## config.mk

```make
export PLATFORM = ihp-sg13g2
export DESIGN_NAME = icetap_rec_ctrl_flat
export DESIGN_NICKNAME = d
export VERILOG_FILES = /design/src/rtl/icetap_rec_ctrl_if.sv /design/src/rtl/icetap_rec_ctrl.sv /design/src/flat_wrapper.sv
export SDC_FILE = /design/constraint.sdc
export NUM_CORES = 1
export LEC_CHECK = 0
export ABC_AREA = 1
export ABC_CLOCK_PERIOD_IN_PS = 2300
export BUFFER_PORTS_ARGS = -buffer_cell sg13g2_buf_2
export CORE_MARGIN = 20
export CORE_UTILIZATION = 51
export DETAILED_ROUTE_END_ITERATION = 7
export GPL_TIMING_DRIVEN = 1
export PLACE_DENSITY = 0.85
export SYNTH_ARGS = -nofsm -noshare
export SYNTH_HDL_FRONTEND = slang
export SYNTH_SLANG_ARGS = --single-unit
export TNS_END_PERCENT = 50
```

## constraint.sdc

```tcl
create_clock -name clk -period 2.3 [get_ports clk]
set_clock_uncertainty 0.2 [all_clocks]
set_input_delay 0.69 -clock clk [delete_from_list [all_inputs] [get_ports clk]]
set_output_delay 0.69 -clock clk [all_outputs]
set_load 0.1 [all_outputs]
```

## src/rtl/icetap_rec_ctrl_if.sv

```systemverilog
// Command inputs, capture-RAM write port and run status of the trace recorder.
interface icetap_rec_ctrl_if #(
    parameter int unsigned ADDR_BITS = 9
);
    logic                 cmd_start;
    logic                 cmd_abort;
    logic                 trigger;
    logic                 store_en;
    logic [ADDR_BITS-1:0] post_len;
    logic                 ram_wr;
    logic [ADDR_BITS-1:0] ram_waddr;
    logic [1:0]           state;
    logic                 idle;
    logic                 trigger_seen;
    logic [ADDR_BITS-1:0] start_addr;
    logic [ADDR_BITS-1:0] trigger_addr;
    logic [ADDR_BITS-1:0] stop_addr;

    // Command / sample-qualifier source side
    modport master (
        output cmd_start, cmd_abort, trigger, store_en, post_len,
        input  ram_wr, ram_waddr, state, idle, trigger_seen,
        input  start_addr, trigger_addr, stop_addr
    );

    // Recorder control side
    modport slave (
        input  cmd_start, cmd_abort, trigger, store_en, post_len,
        output ram_wr, ram_waddr, state, idle, trigger_seen,
        output start_addr, trigger_addr, stop_addr
    );
endinterface

```

## src/rtl/icetap_rec_ctrl.sv

```systemverilog
// Trace recorder control: circular pre-trigger capture, counted post-trigger
// capture, abort, and end-of-run window reporting for the capture RAM.
module icetap_rec_ctrl #(
    parameter int unsigned RECORD_DEPTH = 512,
    parameter int unsigned ADDR_BITS    = $clog2(RECORD_DEPTH)
) (
    input  logic              clk,
    input  logic              reset_,
    icetap_rec_ctrl_if.slave  bus
);

    // Write count needs one extra bit so it can hold RECORD_DEPTH itself.
    localparam int unsigned CNT_BITS = ADDR_BITS + 1;
    localparam logic [CNT_BITS-1:0] DEPTH_C = CNT_BITS'(RECORD_DEPTH);

    typedef enum logic [1:0] {
        S_IDLE = 2'd0,
        S_PRE  = 2'd1,
        S_POST = 2'd2
    } state_t;

    state_t               state_q;
    logic [ADDR_BITS-1:0] waddr_q;
    logic [CNT_BITS-1:0]  wcnt_q;
    logic [ADDR_BITS-1:0] post_len_q;
    logic [ADDR_BITS-1:0] post_cnt_q;
    logic [ADDR_BITS-1:0] start_q;
    logic [ADDR_BITS-1:0] trig_q;
    logic [ADDR_BITS-1:0] stop_q;
    logic                 seen_q;

    logic                 wr;
    logic                 run_end;
    logic [CNT_BITS-1:0]  wcnt_nxt;
    logic [ADDR_BITS-1:0] last_addr;
    logic [ADDR_BITS-1:0] stop_nxt;
    logic [ADDR_BITS-1:0] start_nxt;

    // Write enable and end-of-run detection for the current sample
    always_comb begin
        wr      = 1'b0;
        run_end = 1'b0;
        case (state_q)
            S_PRE: begin
                wr      = ~bus.cmd_abort & (bus.store_en | bus.trigger);
                run_end = bus.cmd_abort |
                          (bus.trigger & (post_len_q == '0));
            end
            S_POST: begin
                wr      = ~bus.cmd_abort & bus.store_en;
                run_end = bus.cmd_abort |
                          (bus.store_en & (post_cnt_q == ADDR_BITS'(1)));
            end
            default: begin
                wr      = 1'b0;
                run_end = 1'b0;
            end
        endcase
    end

    // Window bounds as they will stand once the current sample is accounted for
    always_comb begin
        wcnt_nxt  = (wr && (wcnt_q != DEPTH_C)) ? wcnt_q + CNT_BITS'(1) : wcnt_q;
        last_addr = wr ? waddr_q : waddr_q - ADDR_BITS'(1);
        stop_nxt  = (wcnt_nxt == '0) ? '0 : last_addr;
        start_nxt = (wcnt_nxt == DEPTH_C) ? last_addr + ADDR_BITS'(1) : '0;
    end

    // Recording FSM, address/count tracking and status capture
    always_ff @(posedge clk or negedge reset_) begin
        if (!reset_) begin
            state_q    <= S_IDLE;
            waddr_q    <= '0;
            wcnt_q     <= '0;
            post_len_q <= '0;
            post_cnt_q <= '0;
            start_q    <= '0;
            trig_q     <= '0;
            stop_q     <= '0;
            seen_q     <= 1'b0;
        end else begin
            case (state_q)
                S_IDLE: begin
                    if (bus.cmd_start && !bus.cmd_abort) begin
                        post_len_q <= bus.post_len;
                        waddr_q    <= '0;
                        wcnt_q     <= '0;
                        seen_q     <= 1'b0;
                        state_q    <= S_PRE;
                    end
                end
                S_PRE: begin
                    if (wr) begin
                        waddr_q <= waddr_q + ADDR_BITS'(1);
                        wcnt_q  <= wcnt_nxt;
                    end
                    if (bus.trigger && !bus.cmd_abort) begin
                        trig_q     <= waddr_q;
                        seen_q     <= 1'b1;
                        post_cnt_q <= post_len_q;
                        state_q    <= S_POST;
                    end
                end
                S_POST: begin
                    if (wr) begin
                        waddr_q    <= waddr_q + ADDR_BITS'(1);
                        wcnt_q     <= wcnt_nxt;
                        post_cnt_q <= post_cnt_q - ADDR_BITS'(1);
                    end
                end
                default: state_q <= S_IDLE;
            endcase

            // Run ends: publish window; an abort before trigger parks trigger_addr on stop
            if (run_end) begin
                state_q <= S_IDLE;
                stop_q  <= stop_nxt;
                start_q <= start_nxt;
                if (bus.cmd_abort && !seen_q) begin
                    trig_q <= stop_nxt;
                end
            end
        end
    end

    assign bus.ram_wr       = wr;
    assign bus.ram_waddr    = waddr_q;
    assign bus.state        = state_q;
    assign bus.idle         = (state_q == S_IDLE);
    assign bus.trigger_seen = seen_q;
    assign bus.start_addr   = start_q;
    assign bus.trigger_addr = trig_q;
    assign bus.stop_addr    = stop_q;

endmodule

```

## src/flat_wrapper.sv

```systemverilog
// flat-port wrapper written by rule: the top's interface ports become plain ports
module icetap_rec_ctrl_flat 
#(
    parameter int unsigned RECORD_DEPTH = 512,
    parameter int unsigned ADDR_BITS    = $clog2(RECORD_DEPTH)
)
  (clk, reset_, bus_cmd_start, bus_cmd_abort, bus_trigger, bus_store_en, bus_post_len, bus_ram_wr, bus_ram_waddr, bus_state, bus_idle, bus_trigger_seen, bus_start_addr, bus_trigger_addr, bus_stop_addr);
  icetap_rec_ctrl_if #(.ADDR_BITS(ADDR_BITS)) bus_i ();
  input  logic clk;
  input  logic reset_;
  input wire logic [$bits(bus_i.cmd_start)-1:0] bus_cmd_start;
  input wire logic [$bits(bus_i.cmd_abort)-1:0] bus_cmd_abort;
  input wire logic [$bits(bus_i.trigger)-1:0] bus_trigger;
  input wire logic [$bits(bus_i.store_en)-1:0] bus_store_en;
  input wire logic [$bits(bus_i.post_len)-1:0] bus_post_len;
  output wire logic [$bits(bus_i.ram_wr)-1:0] bus_ram_wr;
  output wire logic [$bits(bus_i.ram_waddr)-1:0] bus_ram_waddr;
  output wire logic [$bits(bus_i.state)-1:0] bus_state;
  output wire logic [$bits(bus_i.idle)-1:0] bus_idle;
  output wire logic [$bits(bus_i.trigger_seen)-1:0] bus_trigger_seen;
  output wire logic [$bits(bus_i.start_addr)-1:0] bus_start_addr;
  output wire logic [$bits(bus_i.trigger_addr)-1:0] bus_trigger_addr;
  output wire logic [$bits(bus_i.stop_addr)-1:0] bus_stop_addr;
  assign bus_i.cmd_start = bus_cmd_start;
  assign bus_i.cmd_abort = bus_cmd_abort;
  assign bus_i.trigger = bus_trigger;
  assign bus_i.store_en = bus_store_en;
  assign bus_i.post_len = bus_post_len;
  assign bus_ram_wr = bus_i.ram_wr;
  assign bus_ram_waddr = bus_i.ram_waddr;
  assign bus_state = bus_i.state;
  assign bus_idle = bus_i.idle;
  assign bus_trigger_seen = bus_i.trigger_seen;
  assign bus_start_addr = bus_i.start_addr;
  assign bus_trigger_addr = bus_i.trigger_addr;
  assign bus_stop_addr = bus_i.stop_addr;
  icetap_rec_ctrl #(.RECORD_DEPTH(RECORD_DEPTH), .ADDR_BITS(ADDR_BITS)) u_core (.clk(clk), .reset_(reset_), .bus(bus_i));
endmodule
```

## ihp-sg13g2_excerpts/config.mk

```make
# From ihp-sg13g2/config.mk (excerpt)
# A value set with ?= is a default, which the design's own settings replace.
export DONT_USE_CELLS += \
sg13g2_lgcp_1 \
sg13g2_sighold \
sg13g2_slgcp_1 \
sg13g2_dfrbp_2
export IO_PLACER_V ?= Metal2
export IO_PLACER_H ?= Metal3
export CORE_MARGIN ?= 17.5
export PLACE_DENSITY ?= 0.65
export MIN_ROUTING_LAYER    ?= Metal2
export MAX_ROUTING_LAYER    ?= Metal5
```

## ihp-sg13g2_excerpts/tech.lef

```lef
# From ihp-sg13g2/lef/sg13g2_tech.lef (excerpt)
LAYER Metal1
  TYPE ROUTING ;
  DIRECTION HORIZONTAL ;
  PITCH 0.42 ;
  WIDTH 0.16 ;
END Metal1
LAYER Metal2
  TYPE ROUTING ;
  DIRECTION VERTICAL ;
  PITCH 0.48 ;
  WIDTH 0.20 ;
END Metal2
LAYER Metal3
  TYPE ROUTING ;
  DIRECTION HORIZONTAL ;
  PITCH 0.42 ;
  WIDTH 0.20 ;
END Metal3
LAYER Metal4
  TYPE ROUTING ;
  DIRECTION VERTICAL ;
  PITCH 0.48 ;
  WIDTH 0.20 ;
END Metal4
LAYER Metal5
  TYPE ROUTING ;
  DIRECTION HORIZONTAL ;
  PITCH 0.42 ;
  WIDTH 0.20 ;
END Metal5
# From ihp-sg13g2/lef/sg13g2_stdcell.lef (excerpt)
SITE CoreSite
  CLASS CORE ;
  SIZE 0.48 BY 3.78 ;
END CoreSite
```

## ihp-sg13g2_excerpts/setRC.tcl

```tcl
# From ihp-sg13g2/setRC.tcl (excerpt)
# Resistance in kohm and capacitance in pF, per um of wire. Final timing uses extracted values instead.
set_layer_rc -layer Metal2 -resistance 2.53519E-03 -capacitance 1.69121E-04
set_layer_rc -layer Metal3 -resistance 1.54329E-03 -capacitance 1.82832E-04
set_layer_rc -layer Metal4 -resistance 6.31424E-04 -capacitance 1.66454E-04
set_layer_rc -layer Metal5 -resistance 6.84051E-04 -capacitance 8.57431E-05
set_wire_rc -signal -resistance 2.07259E-03 -capacitance 1.73072E-04
set_wire_rc -clock -resistance 2.48603E-03 -capacitance 1.44812E-04
```

## ihp-sg13g2_excerpts/cells.lib

```liberty
/* Parts of the Liberty data used for synthesis and timing (excerpt, values as in the source).
   Cells: for some kinds of gate, the type with the most instances after synthesis of the first run.
   It also covers part of the worst setup path after layout of the first run. Delay tables are given
   for some arcs of that path. The other tables are samples, cut to their first index points. Other
   cells, attributes and tables are omitted. */
/* ihp-sg13g2/lib/sg13g2_stdcell_typ_1p20V_25C.lib */
library (sg13g2_stdcell_typ_1p20V_25C) {
  delay_model : table_lookup;
  capacitive_load_unit (1,pf);
  leakage_power_unit : "1pW";
  time_unit : "1ns";
  voltage_unit : "1V";
  nom_temperature : 25;
  nom_voltage : 1.2;
  operating_conditions (sg13g2_stdcell_typ_1p20V_25C) {
    process : 1;
    temperature : 25;
    voltage : 1.2;
  }
  lu_table_template (TIMING_DELAY_7x7ds1) {
    variable_1 : input_net_transition;
    variable_2 : total_output_net_capacitance;
  }
  power_lut_template (passive_POWER_7x1ds1) {
    variable_1 : input_transition_time;
  }
  cell (sg13g2_buf_8) {
    area : 23.5872;
    pin (X) {
      direction : "output";
      function : "A";
      timing () {
        related_pin : "A";
        timing_sense : positive_unate;
        timing_type : combinational;
        cell_rise (TIMING_DELAY_7x7ds1) {
          index_1 ("0.0186, 0.0966, 0.174, 0.3294, 0.6408, 1.263, 2.5074");
          index_2 ("0.001, 0.1872, 0.312, 0.5184, 0.864, 1.44, 2.4");
          values ( \
            "0.0558704, 0.128711, 0.172578, 0.244419, 0.365035, 0.565099, 0.898737", \
            "0.0936785, 0.167695, 0.211413, 0.283443, 0.403843, 0.604508, 0.938082", \
            "0.118276, 0.194256, 0.23788, 0.309986, 0.430223, 0.630608, 0.964049", \
            "0.153844, 0.234287, 0.277558, 0.348997, 0.468887, 0.668695, 1.00243", \
            "0.202884, 0.292883, 0.335451, 0.406911, 0.526009, 0.725633, 1.05896", \
            "0.269509, 0.377137, 0.419155, 0.489546, 0.608051, 0.806617, 1.13888", \
            "0.359444, 0.487487, 0.536873, 0.606497, 0.725066, 0.923544, 1.25452" \
          );
        }
      }
    }
    pin (A) {
      direction : "input";
      capacitance : 0.00856578;
      rise_capacitance : 0.00870885;
      fall_capacitance : 0.00842272;
    }
  }
  cell (sg13g2_dfrbpq_1) {
    area : 48.9888;
    cell_leakage_power : 510.516;
    pin (Q) {
      direction : "output";
      function : "IQ";
    }
    pin (CLK) {
      direction : "input";
      capacitance : 0.00276968;
      rise_capacitance : 0.00296935;
      fall_capacitance : 0.00253673;
      internal_power () {
        rise_power (passive_POWER_7x1ds1) {
          index_1 ("0.0186, 0.0966");
          values ( \
            "0.0110468, 0.0106605" \
          );
        }
      }
    }
    pin (D) {
      direction : "input";
      capacitance : 0.00141962;
      rise_capacitance : 0.00140953;
      fall_capacitance : 0.00142972;
    }
    pin (RESET_B) {
      direction : "input";
      capacitance : 0.00508666;
      rise_capacitance : 0.00509659;
      fall_capacitance : 0.00507838;
    }
    ff (IQ,IQN) {
      clear : "RESET_B'";
      clocked_on : "CLK";
      next_state : "D";
    }
  }
  cell (sg13g2_nand2_1) {
    area : 7.2576;
    cell_leakage_power : 81.2456;
    pin (Y) {
      direction : "output";
      function : "!(A*B)";
    }
    pin (A) {
      direction : "input";
      capacitance : 0.00288593;
      rise_capacitance : 0.00292764;
      fall_capacitance : 0.00284422;
    }
    pin (B) {
      direction : "input";
      capacitance : 0.00297812;
      rise_capacitance : 0.00309603;
      fall_capacitance : 0.0028602;
    }
  }
  cell (sg13g2_nand2_2) {
    area : 10.8864;
    pin (Y) {
      direction : "output";
      function : "!(A*B)";
      timing () {
        related_pin : "A";
        timing_sense : negative_unate;
        timing_type : combinational;
        cell_rise (TIMING_DELAY_7x7ds1) {
          index_1 ("0.0186, 0.0966, 0.174, 0.3294, 0.6408, 1.263, 2.5074");
          index_2 ("0.001, 0.0468, 0.078, 0.1296, 0.216, 0.36, 0.6");
          values ( \
            "0.0204448, 0.0866931, 0.130066, 0.201709, 0.321519, 0.521535, 0.854174", \
            "0.0389719, 0.129352, 0.17423, 0.246253, 0.366263, 0.566894, 0.898911", \
            "0.0479238, 0.162963, 0.213153, 0.287989, 0.408361, 0.608127, 0.94122", \
            "0.0586559, 0.215349, 0.278572, 0.365618, 0.493871, 0.696396, 1.0294", \
            "0.0700427, 0.290943, 0.376267, 0.490198, 0.644725, 0.866484, 1.20814", \
            "0.0791267, 0.387389, 0.510154, 0.665455, 0.870482, 1.14542, 1.53377", \
            "0.0791996, 0.503868, 0.678895, 0.90381, 1.19155, 1.56492, 2.05927" \
          );
        }
      }
    }
    pin (A) {
      direction : "input";
      capacitance : 0.00559162;
      rise_capacitance : 0.00568422;
      fall_capacitance : 0.00549903;
    }
    pin (B) {
      direction : "input";
      capacitance : 0.00571313;
      rise_capacitance : 0.00595231;
      fall_capacitance : 0.00547395;
    }
  }
  cell (sg13g2_nor2_1) {
    area : 7.2576;
    cell_leakage_power : 82.9235;
    pin (Y) {
      direction : "output";
      function : "!(A+B)";
    }
    pin (A) {
      direction : "input";
      capacitance : 0.00304068;
      rise_capacitance : 0.00301218;
      fall_capacitance : 0.00306918;
    }
    pin (B) {
      direction : "input";
      capacitance : 0.00291906;
      rise_capacitance : 0.00299277;
      fall_capacitance : 0.00284534;
    }
  }
}
```

# --- Yosys cells after proc, flatten, opt, wreduce, memory -nomap -nowiden ---
# Cells that the tools add are included.
totals:
  reg_bits: 67
  inputBits: 15
  out_inout_bits: 41
  wordCells: 78
classes:
  n_addsub: 5
  n_eq_ne: 12
  mux: 26
  bitwise: 8
  reduce_logical: 18
op_table:
  columns: ["operator", "count"]
  rows:
  - ["$mux W9", 11]
  - ["$pmux W9 S2", 2]
  - ["$mux W10", 3]
  - ["$pmux W10 S2", 1]
  - ["$add A9 B1 Y9 const B", 2]
  - ["$sub A9 B1 Y9 const B", 2]
  - ["$reduce_and A3 Y1", 4]
  - ["$add A10 B1 Y10 const B", 1]
  - ["$eq A10 B10 Y1 const B", 1]
  - ["$logic_not A10 Y1", 1]
  - ["$ne A10 B10 Y1 const B", 1]
  - ["$ne A2 B1 Y1 const B", 5]
  - ["$eq A9 B1 Y1 const B", 1]
  - ["$logic_not A9 Y1", 1]
  - ["$mux W2", 3]
  - ["$ne A3 B1 Y1 const B", 2]
  - ["$pmux W1 S2", 3]
  - ["$pmux W2 S3", 1]
  - ["$reduce_bool A2 Y1", 3]
  - ["$and A1 B1 Y1", 4]
  - ["$logic_and A1 B1 Y1", 4]
  - ["$or A1 B1 Y1", 3]
  - ["$eq A2 B1 Y1 const B", 1]
  - ["$eq A2 B2 Y1 const B", 1]
  - ["other kinds (6)", 8]

# --- Logic depth before layout (Yosys ltp) ---
# Gate-level depths: netlist of the first run.
depth:
  depth_word: 9
  ltp_mapped: 20
  ltp_nobuf: 18

# --- Worst setup path before layout of the first run ---
# Ideal clock, no wire load.
synth_path:
  kind: "flip-flop to flip-flop"
  startpoint: "register u_core.state_q[1] (netlist: u_core.bus.state[1])"
  endpoint: "register u_core.waddr_q[8] (netlist: u_core.bus.ram_waddr[8])"
  setup_ns: 0.130
  t_arrival_ns: 2.668
  required_ns: 1.970
  path_slack_ns: -0.698
  stages_incl_launch_ff: 14
  path_buffers: 0
  synth_period_minus_slack_ns: 2.998
  path_cell_list: "dfrbpq_1 nor2_1 nand3_1 inv_1 nor2_2 nor3_1 nand2_1 nor2_1 nand2_1 nor2_1 nand2_1 nor2_1 nor2_1 nor3_1"
synth_via:
  elab_cells_between_ends: 10
  cone_classes: "eq/ne: 4; mux: 2; reduce/logical: 4"
synth_rtl:
  columns: ["item", "line_no", "rtl"]
  rows:
  - ["from (decl)", "icetap_rec_ctrl.sv:22", "state_t state_q;"]
  - ["from (signal assigned)", "icetap_rec_ctrl.sv:72", "state_q <= S_IDLE;"]
  - ["from (signal assigned)", "icetap_rec_ctrl.sv:89", "state_q <= S_PRE;"]
  - ["from (signal assigned)", "icetap_rec_ctrl.sv:101", "state_q <= S_POST;"]
  - ["$logic_not A2 Y1 *", null, null]
  - ["named net bus_idle", "flat_wrapper.sv:19", "output wire logic [$bits(bus_i.idle)-1:0] bus_idle;"]
  - ["$ne A2 B1 Y1 (no line) or $reduce_bool A2 Y1 (tied branches)", null, null]
  - ["$reduce_and A3 Y1 (no line)", null, null]
  - ["to (signal assigned)", "icetap_rec_ctrl.sv:94", "waddr_q <= waddr_q + ADDR_BITS'(1);"]
  - ["to (signal assigned)", "icetap_rec_ctrl.sv:106", "waddr_q <= waddr_q + ADDR_BITS'(1);"]
  - ["to (decl)", "icetap_rec_ctrl.sv:23", "logic [ADDR_BITS-1:0] waddr_q;"]
# Mark *: on every way through the listed nets, which the timed path passes. The rest lies on a longest branch.
# A chain may end at the register's enable or synchronous reset.

# --- Final worst setup path of the first run ---
layout_path:
  startpoint: "input port bus_trigger"
  endpoint: "output port bus_ram_wr"
layout_via:
  elab_chain_cells: 3
layout_rtl:
  columns: ["item", "line_no", "rtl"]
  rows:
  - ["from (decl)", "flat_wrapper.sv:13", "input wire logic [$bits(bus_i.trigger)-1:0] bus_trigger;"]
  - ["$or A1 B1 Y1", "icetap_rec_ctrl.sv:45", "wr = ~bus.cmd_abort & (bus.store_en | bus.trigger);"]
  - ["$and A1 B1 Y1", "icetap_rec_ctrl.sv:45", null]
  - ["$pmux W1 S2", "icetap_rec_ctrl.sv:43", "case (state_q)"]
  - ["to (decl)", "flat_wrapper.sv:16", "output wire logic [$bits(bus_i.ram_wr)-1:0] bus_ram_wr;"]
# Every way passes these cells.

# --- Use of the excerpt's cells after synthesis of the first run ---
synth_cells_by_type:
  columns: ["cell_type", "count", "area_um2"]
  rows:
  - ["nand2_1", 94, 682.2]
  - ["dfrbpq_1", 67, 3282.2]
  - ["nor2_1", 41, 297.6]
  - ["buf_8", 1, 23.6]
  - ["nand2_2", 1, 10.9]
  - ["other types (21)", 200, 1908.3]
  - ["all cells", 404, 6204.8]

# --- Worst setup path after layout of the first run, arc by arc ---
# With extracted wires. A load is pins plus wire; the timer also models wire resistance, so a delay can differ from the table's value at that load.
layout_launch:
  kind: "input port to output port"
  input_arrival_ns: 0.6900
layout_arcs:
  columns: ["cell_type", "arc", "edge_in_out", "wire_delay_in_ns", "input_slew_ns", "load_cap_pF", "cell_delay_ns", "out_arrival_ns"]
  rows:
  - ["buf_2", "A to X", "rise to rise", 0.0000, 0.0001, 0.0101, 0.0610, 0.7510]
  - ["nand2_2", "B to Y", "rise to fall", 0.0001, 0.0307, 0.0116, 0.0606, 0.8117]
  - ["nand2_2", "A to Y", "fall to rise", 0.0002, 0.0497, 0.0064, 0.0367, 0.8486]
  - ["nand3_1", "A to Y", "rise to fall", 0.0000, 0.0314, 0.0102, 0.1049, 0.9535]
  - ["buf_2", "A to X", "fall to fall", 0.0001, 0.1059, 0.0252, 0.1333, 1.0869]
  - ["buf_8", "A to X", "fall to fall", 0.0002, 0.0520, 0.0232, 0.0868, 1.1739]
  - ["inv_8", "A to Y", "fall to rise", 0.0002, 0.0249, 0.0165, 0.0233, 1.1975]
  - ["buf_8", "A to X", "rise to rise", 0.0001, 0.0170, 0.0361, 0.0686, 1.2661]
  - ["buf_16", "A to X", "rise to rise", 0.0008, 0.0302, 0.1029, 0.0810, 1.3480]
layout_capture:
  t_arrival_ns: 1.3495
  required_ns: 1.4100
  path_slack_ns: 0.0605

==> results of run 1 <==
## worst max path at each step
stage	slack [ns]	end
2_1_floorplan	-0.10	u_core.bus.trigger_addr[5]
3_3_place_gp	-0.11	u_core.bus.stop_addr[2]
3_5_place_dp	-0.20	u_core.bus.stop_addr[2]
4_1_cts	0.008	bus_ram_wr
5_1_grt	-0.02	u_core.bus.stop_addr[1]
6_report	0.06	bus_ram_wr
## registers in the layout, summed over array words and instances, names as in the netlist
| signal | cells |
|---|---|
| u_core.bus.stop_addr | 9 |
| u_core.bus.trigger_seen | 1 |
| u_core.bus.ram_waddr | 9 |
| u_core.bus.state | 2 |
| u_core.bus.trigger_addr | 9 |
| u_core.post_len_q | 9 |
| u_core.bus.start_addr | 9 |
| u_core.wcnt_q | 10 |
| u_core.post_cnt_q | 9 |
## report_power, final
group	internal (uW)	total (uW)	switching [uW]
Sequential	1930	2060	132
Clock	551	897	346
Combinational	381	1350	969
## Yosys cell counts
library cell | number | area [um^2]
o21ai_1 | 24 | 217.7
nor4_1 | 2 | 21.77
nor2_2 | 1 | 10.89
xnor2_1 | 12 | 174.2
nand2_2 | 1 | 10.89
mux2_1 | 8 | 145.2
a22oi_1 | 12 | 130.2
buf_8 | 1 | 23.59
buf_4 | 2 | 29.03
and2_1 | 1 | 9.072
nor3_1 | 13 | 117.9
a21oi_1 | 10 | 90.72
nand3_1 | 42 | 381.0
buf_1 | 5 | 36.29
nor3_2 | 3 | 48.99
nor2_1 | 41 | 297.6
xor2_1 | 4 | 58.06
inv_4 | 1 | 10.89
and3_1 | 1 | 12.70
nand2b_1 | 4 | 36.29
nor2b_1 | 3 | 27.22
nand2_1 | 94 | 682.2
dfrbpq_1 | 67 | 3282
nand4_1 | 7 | 76.20
a21o_1 | 4 | 50.80
inv_1 | 41 | 223.2
## worst reg2reg max path, stage by stage (launching register included)
cell,delay (ns)
dfrbpq_2,0.21
inv_1,0.05
nand2_2,0.07
nand2_1,0.07
nand3_1,0.13
nor3_2,0.12
nand4_1,0.11
buf_2,0.11
nor3_2,0.14
nand3_1,0.14
buf_1,0.09
nand2_1,0.04
nand2_1,0.10
nand3_1,0.11
buf_2,0.13
nand3_1,0.11
nand2_1,0.05
## cells by family (layout without fill, tap and decap cells)
kind of cell	count (synthesis)	count (layout)	share of synthesized area [%]
xor+xnor	16	16	3.743
simple gates	213	213	27.93
flops	67	67	52.90
compound gates	50	50	7.888
buf+inv	50	216	5.205
mux	8	8	2.339
## routing by layer
layer | up-vias | part of all wire (%)
Metal1 | 1714 | -
Metal2 | 1568 | 52
Metal3 | 162 | 40
Metal4 | 5 | 6.9
Metal5 | - | 0.20
## stage by stage
stage,hold slack (ns),cells,cell area (um^2),TNS (ns),setup slack (ns)
after floorplan,0.07648,404,6251,-1.832,-0.1024
after global placement,0.08127,534,7365,-2.528,-0.1066
after detailed placement,0.08463,536,7379,-4.874,-0.1993
after CTS,0.09572,568,7856,0,0.008256
after global routing,0.1084,570,7894,-0.1068,-0.01842
final,0.09540,570,7894,0,0.06047
## area by class of cell
type                            instances  area, um^2
Fill cell                             557        3739
Clock buffer                           19       406.4
Timing Repair Buffer                  142        1261
Inverter                               42       241.3
Multi-Input combinational cell        287        2629
Sequential cell                        67        3286
Clock inverter                         13       70.76
## timing repair
action	CTS	global route
resized for setup	0	4
setup buffers	0	2
endpoints found under the setup margin	0	25
==> out/metrics.cfg, run 1 <==
[pwr]
p_per_area_nw_per_um2=545.5
p_leak_uw=0.2874
vdd_drop_max_mv=6.674
power.total_uw=4306

[floorplan]
die_h_um=150.3
initial_core_util_pct=53.34
tapCellCount=0
die_w_um=150.3
die_area_um2=22590
rows=28
io_pins=56
core_um2=11630

[timing]
grt_setup_unrepaired=true
tightest_slew_ns=0.2555
slew_violations=0
setup_viol=0
fmax_mhz=446.5
period_needed_ns=2.240
finalHoldViolations=0
drv_fanout=1
maxSlewHeadroom_pct=89.81
period_share_pct=97.37

[synthesis]
synth_area_um2=6205
seq_area_frac_synth_pct=52.90
synth_cells=404
synth.distinct_cells=26
syn_nets=419
syn_avg_cell_area_um2=15.36
ys_ff_latch=67
yosysWarnings=1

[cells_and_area]
final_common_cell=nand2_1
layout_common_cells=92 x nand2_1, 75 x buf_1, 65 x dfrbpq_1, 62 x buf_2, 54 x inv_1
nNetsFinal=572
utilization_pct=67.86
layout-drive-gt1-share_pct=17.72
n_antenna_cell=0
synthToLayoutAreaGrowth_pct=27.22

[worst_setup_path]
reg2reg_from=u_core.bus.state[0]
cpPeakStageDelay_ns=0.13
endpoint_kind=output pin
cp_max_fo=5
worstPathArrival_ns=1.35
cp_cell_sequence=buf_2, nand2_2, nand2_2, nand3_1, buf_2, buf_8, inv_8, buf_8, buf_16
cpMaxStageDelayCell=buf_2
required_ns=1.41
startpoint=bus_trigger
critical_path_buf_inv_count=6
regToRegSetupSlack_ns=0.21
cp_num_cells=9
reg2reg_to=u_core.bus.stop_addr[2]
critPathLaunchType=input port
critPathKind=in -> out
reg2regPathDepth=16
worst_path_dominant_cell_family=buffers and inverters

[clock_network]
clockBufferDepth=2
path_clk_slew_ns=0.03
clock-sinks=67
htree_levels=4
cts_buffers=17
ctsHoldBuffers=0
cts_tree=done
clock_latency_ns=0.34
root_buffer=buf_4

[detailed_routing]
wl_metal4_um=935
vias=3449
drtAntennaViolNets=0
drcViolationCount=0
wl_metal3_um=5462
via_per_inst=6.051
first_pass_iters=4
post_drt_wl_per_cell_um=23.69
wl_metal2_um=7080
drt_iter0_markers=298
drt-total-wl_um=13510

[worst_hold_path]
holdPathStages=2
holdCritStartpoint=u_core.bus.start_addr[6]
hold_end=u_core.bus.start_addr[6]
hold_class=reg -> reg

[outcome]
status=finished with violations
violations=max-fanout violations

[place]
dp_hpwl_um=10110
gp_congestion=0.5038
io_buffer_count=55

[global_routing]
top_usage_layer=Metal2
metal2_usage_pct=22.11
track_usage_pct=8.514
grt_use_metal3_pct=12.47
grt_max_degree=17
grt_antenna_before_repair=0
grt_pass1_vias=3442
grt-ovfl-total=0
metal4_usage_pct=0.7272
grt_pass1_wl_um=21560

[run]
maxCapViolCount=0

(Power assumes the default switching activity.)
==> inputs of run 2 (changes only) <==
- REMOVE_ABC_BUFFERS: not set -> 1
==> run 2 against run 1 <==
  * The run ends with max-fanout violations, negative setup slack unresolved
  * Sequential share of layout area fell by 0.65 points
  * Via count down 6.6%
  * Count of clock-buffer cells in the layout decreased by 2
  * Sequential power is essentially flat
  * Worst hold slack improved by 0.0013 ns
  * Combinational power rose by 7%
==> out/metrics.cfg, run 2 (synthesis gave the netlist of run 1 again) <==
[worst_hold_path]
holdCritStartpoint=u_core.bus.start_addr[5]
holdPathStages=2
hold_end=u_core.bus.start_addr[5]
hold_class=reg -> reg

[global_routing]
grt_antenna_before_repair=0
grt_pass1_wl_um=19900
grt_pass1_vias=3201
track_usage_pct=7.918
grt_max_degree=17
grt-ovfl-total=0

[timing]
fmax_mhz=432.5
finalHoldViolations=0
worst_slack_ns=-0.01235
drv_fanout=1
period_share_pct=100.5
maxSlewHeadroom_pct=89.94
grt_setup_unrepaired=true
tightest_slew_ns=0.2522
setup_viol=1
fin_hold_ws_ns=0.09671
period_needed_ns=2.312
setup_tns_ns=-0.01235
slew_violations=0

[worst_setup_path]
endpoint_kind=register
critPathLaunchType=input port
cpMaxStageDelayCell=nand4_1
cpPeakStageDelay_ns=0.21
cp_cell_sequence=buf_8, nand2_2, nand2_2, nand3_1, buf_2, nor3_2, nand4_1, nor3_2, nand4_1, xnor2_1, nand3_1, buf_4, buf_8, nand3_1, nand2_1
reg2regPathDepth=14
regToRegSetupSlack_ns=0.06
critPathKind=in -> reg
cpMostUsedCell=nand3_1
reg2reg_to=u_core.bus.trigger_addr[5]
startpoint=bus_trigger
worstPathArrival_ns=2.33
cp_max_fo=8
required_ns=2.32
reg2reg_from=u_core.bus.state[1]

[clock_network]
htree_levels=4
clock-sinks=67
cts_buffers=17
root_buffer=buf_4
path_clk_slew_ns=0.03
clock_latency_ns=0.34
clockBufferDepth=2
cts_tree=done

[place]
io_buffer_count=55
gp_congestion=0.5283
dp_hpwl_um=9944

[cells_and_area]
final_common_cell=nand2_1
nNetsFinal=582
utilization_pct=68.90
layout-drive-gt1-share_pct=19.03
layout_common_cells=87 x nand2_1, 82 x buf_1, 66 x dfrbpq_1, 60 x buf_2, 52 x inv_1
synthToLayoutAreaGrowth_pct=29.18
n_antenna_cell=0
largest_register_ffs=10
regMostFlops=u_core.wcnt_q

[detailed_routing]
vias=3223
via_per_inst=5.576
first_pass_iters=4
wl_metal3_um=5191
drt_iter0_markers=166
wl_metal2_um=7250
drtAntennaViolNets=0
post_drt_wl_per_cell_um=22.30
drcViolationCount=0
wl_metal4_um=451
drt-total-wl_um=12890

[floorplan]
die_w_um=150.3
core_um2=11630
rows=28
initial_core_util_pct=53.34
tapCellCount=0
die_h_um=150.3
io_pins=56
die_area_um2=22590

[pwr]
p_per_area_nw_per_um2=545.2
p_leak_uw=0.2741
vdd_drop_max_mv=8.863

[outcome]
violations=max-fanout violations, negative setup slack
status=finished with violations

[run]
maxCapViolCount=0

==> run 2: cell types whose count changed in the layout (fill, tap and decap cells not counted), sizes merged <==
| cell | delta |
|---|---|
| buf | +8 |
==> run 2: stage by stage <==
stage / power [uW] / worst slack (ns) / instances / cell area (um^2)
after floorplan: 2968 / -1.242 / 396 / 6116
after global placement: 3367 / -0.1901 / 539 / 7354
after CTS: 4299 / -0.02111 / 571 / 7835
after global routing: 4549 / -0.07521 / 578 / 8016
after detailed placement: 3402 / -0.2607 / 539 / 7354
final: 4371 / -0.01235 / 578 / 8016
==> run 2: layout make-up <==
type                       count  area, um^2
timing repair buffer         152        1379
clock buffer                  17       391.9
clock inverter                13       70.76
inverter                      42       237.7
multi-input combinational    287        2653
sequential                    67        3284
fill                         596        3618
==> run 2: worst max-delay path: cells and delay by family <==
| family | cells | cell delay [ns] |
|---|---|---|
| XOR/XNOR | 1 | 0.17 |
| AND/OR/NAND/NOR | 10 | 1.10 |
| buffers and inverters | 4 | 0.36 |
==> run 2: worst max-delay path by stage <==
stage / end / slack (ns)
2_1_floorplan: u_core.bus.ram_waddr[8] / -1.24
3_3_place_gp: u_core.bus.trigger_addr[8] / -0.19
5_1_grt: u_core.bus.trigger_addr[5] / -0.08
6_report: u_core.bus.trigger_addr[5] / -0.01
4_1_cts: u_core.bus.trigger_addr[5] / -0.02
3_5_place_dp: u_core.bus.trigger_addr[5] / -0.26
==> run 2: layer usage <==
metal / vias to the layer above / GRT usage (%) / part of all wire (%)
Metal5: - / 0 / 0
Metal4: 0 / 0.08311 / 3.5
Metal3: 93 / 11.50 / 40
Metal2: 1403 / 21.28 / 56
Metal1: 1727 / - / -
==> run 2: where the power goes <==
group | switching, uW | internal, uW
sequential | 122 | 1930
clock | 345 | 541
combinational | 978 | 458
total | 1450 | 2920
==> run 2: what timing repair did <==
action                                  in CTS  in global routing
endpoints found under the setup margin       1                 29
endpoints found under the hold margin        0                  0
pin swaps                                    0                 14
hold buffers                                 0                  0
setup buffers                                3                  9
cloned                                       0                  0
gates resized for setup                      1                 26
==> inputs of run 3 (changes only) <==
- ABC_AREA: 1 -> not set
- PLACE_DENSITY: 0.85 -> 0.77
==> run 3 against run 2 <==
  * The run ends with max-fanout violations unresolved
  * Area after synthesis up 0.91%
  * Sequential power about the same
  * Core utilization fell by 6.0 points
  * Clock power about the same
  * Worst hold slack got worse by 0.013 ns
  * Critical path depth down 9
  * Global-route usage fell by 0.20 points
  * Via count down 7.0%
  * Final area decreased by 8.3%
  * First-iteration DRC count grew 23%
  * Wire length shrank 3.1%
  * Critical path type is now in -> out
  * Critical endpoint is now bus_ram_wr
  * Largest cell class unchanged
  * Largest power group unchanged
==> out/metrics.cfg, run 3 <==
[outcome]
status=finished with violations
violations=max-fanout violations

[pwr]
p_leak_uw=0.3150
p_per_area_nw_per_um2=534.4
power.total_uw=3927
vdd_drop_max_mv=10.02

[cells_and_area]
final_area_um2=7348
final_common_cell=dfrbpq_1
regMostFlops=u_core.wcnt_q
fin_cells=479
layout_common_cells=67 x dfrbpq_1, 60 x o21ai_1, 57 x buf_2, 37 x nand2_1, 37 x buf_1
synthToLayoutAreaGrowth_pct=17.36
layout-drive-gt1-share_pct=17.12
utilization_pct=62.89
nNetsFinal=483
largest_register_ffs=10
n_antenna_cell=0

[worst_setup_path]
critPathKind=in -> out
critPathLaunchType=input port
regToRegSetupSlack_ns=0.44
worstPathArrival_ns=1.29
reg2reg_to=u_core.bus.start_addr[8]
required_ns=1.41
cp_max_fo=6
reg2regPathDepth=7
reg2reg_from=u_core.bus.state[1]
endpoint_kind=output pin

[synthesis]
syn_avg_cell_area_um2=16.83
ys.flop_type=dfrbpq_1
yosysWarnings=1
synth_cells=372
ys_ff_latch=67
synth_area_um2=6261
netlist_top_cells_count=67 x dfrbpq_1, 60 x o21ai_1, 37 x nand2_1
synth_most_common_cell=dfrbpq_1
synthTopCellsByArea=dfrbpq_1 52%, o21ai_1 8.7%, nand2_1 4.3%
netlist.area_leader.share_pct=52.42
seq_area_frac_synth_pct=52.42
synth_top_area_cell=dfrbpq_1
synth.distinct_cells=35

[clock_network]
cts_tree=done
cts_buffers=17
htree_levels=4
ctsHoldBuffers=0
cts_setup_buffers=0
root_buffer=buf_4
clock-sinks=67
clockBufferDepth=2
path_clk_slew_ns=0.03
clock_latency_ns=0.34

[floorplan]
rows=28
core_um2=11680
die_h_um=150.8
initial_core_util_pct=53.59
io_pins=56
die_area_um2=22740
tapCellCount=0
die_w_um=150.8

[timing]
fin_hold_ws_ns=0.08386
period_share_pct=94.59
tightest_slew_ns=0.3747
setup_viol=0
fmax_mhz=459.6
drv_fanout=1
finalHoldViolations=0
period_needed_ns=2.176
grt_setup_unrepaired=false
maxSlewHeadroom_pct=85.06
slew_violations=0

[detailed_routing]
post_drt_wl_per_cell_um=26.07
first_pass_iters=4
drt_iter0_markers=205
via_per_inst=6.257
vias=2997
drtAntennaViolNets=0
drcViolationCount=0
drt-total-wl_um=12490

[global_routing]
track_usage_pct=7.719
grt_antenna_before_repair=0
grt_pass1_wl_um=19480
grt_max_degree=17
grt_pass1_vias=3062
grt-ovfl-total=0

[worst_hold_path]
hold_end=u_core.bus.stop_addr[6]
holdCritStartpoint=u_core.bus.stop_addr[6]
holdPathStages=2
hold_class=reg -> reg

[place]
dp_hpwl_um=9508
gp_congestion=0.4934
dp.cells=449
post_dp_cell_area_um2=6884
io_buffer_count=55

[run]
maxCapViolCount=0

[run 3: critical path, stage by stage]
cell	delay, ns
buf_2	0.08
nand3b_1	0.12
o21ai_1	0.08
nand2_2	0.09
inv_2	0.10
buf_16	0.12
[run 3: what timing repair did]
action | in CTS | in global routing
endpoints found under the setup margin | 0 | 1
gates resized for setup | 0 | 1
endpoints found under the hold margin | 0 | 0
[run 3: kinds of logic (layout without fill, tap and decap cells)]
kind of cell / after synthesis / in the layout / synth area share, %
AND/OR/NAND/NOR: 148 / 148 / 20.75
AO/OA/AOI/OAI: 99 / 99 / 15.32
flip-flops: 67 / 67 / 52.42
XOR/XNOR: 17 / 17 / 3.941
multiplexers: 11 / 11 / 3.188
buffers and inverters: 30 / 137 / 4.376
[run 3: area by class of cell]
class | instances | area [um^2]
multi-input combinational | 275 | 2705
timing repair buffer | 95 | 831.0
inverter | 12 | 67.13
clock buffer | 17 | 391.9
sequential | 67 | 3282
clock inverter | 13 | 70.76
fill | 599 | 4336
[run 3: worst max path at each step]
stage            endpoint  cells after the start           startpoint  slack [ns]
2_1_floorplan  bus_ram_wr                      4         bus_store_en      -0.005
3_3_place_gp   bus_ram_wr                      6         bus_store_en        0.14
3_5_place_dp   bus_ram_wr                      6         bus_store_en        0.13
4_1_cts        bus_ram_wr                      6  u_core.bus.state[0]        0.12
5_1_grt        bus_ram_wr                      6  u_core.bus.state[0]        0.04
6_report       bus_ram_wr                      6         bus_store_en        0.12
[run 3: power by group]
group / internal, uW / switching, uW
Combinational: 244 / 769
Sequential: 1910 / 119
Clock: 541 / 342
Total: 2700 / 1230
[run 3: through the flow]
| step | setup TNS, ns | setup slack [ns] |
|---|---|---|
| floorplan | -0.005256 | -0.005256 |
| finish | 0 | 0.1244 |
| global placement | 0 | 0.1424 |
| detailed placement | 0 | 0.1278 |
| CTS | 0 | 0.1171 |
| global route | 0 | 0.03780 |
[run 3: per-layer routing]
| layer | global-route usage [%] | wire length, um | vias to the layer above |
|---|---|---|---|
| Metal1 | - | - | 1561 |
| Metal2 | 19.71 | 6896 | 1381 |
| Metal3 | 12.05 | 5348 | 55 |
| Metal4 | 0 | 240 | 0 |
| Metal5 | 0 | 0 | - |
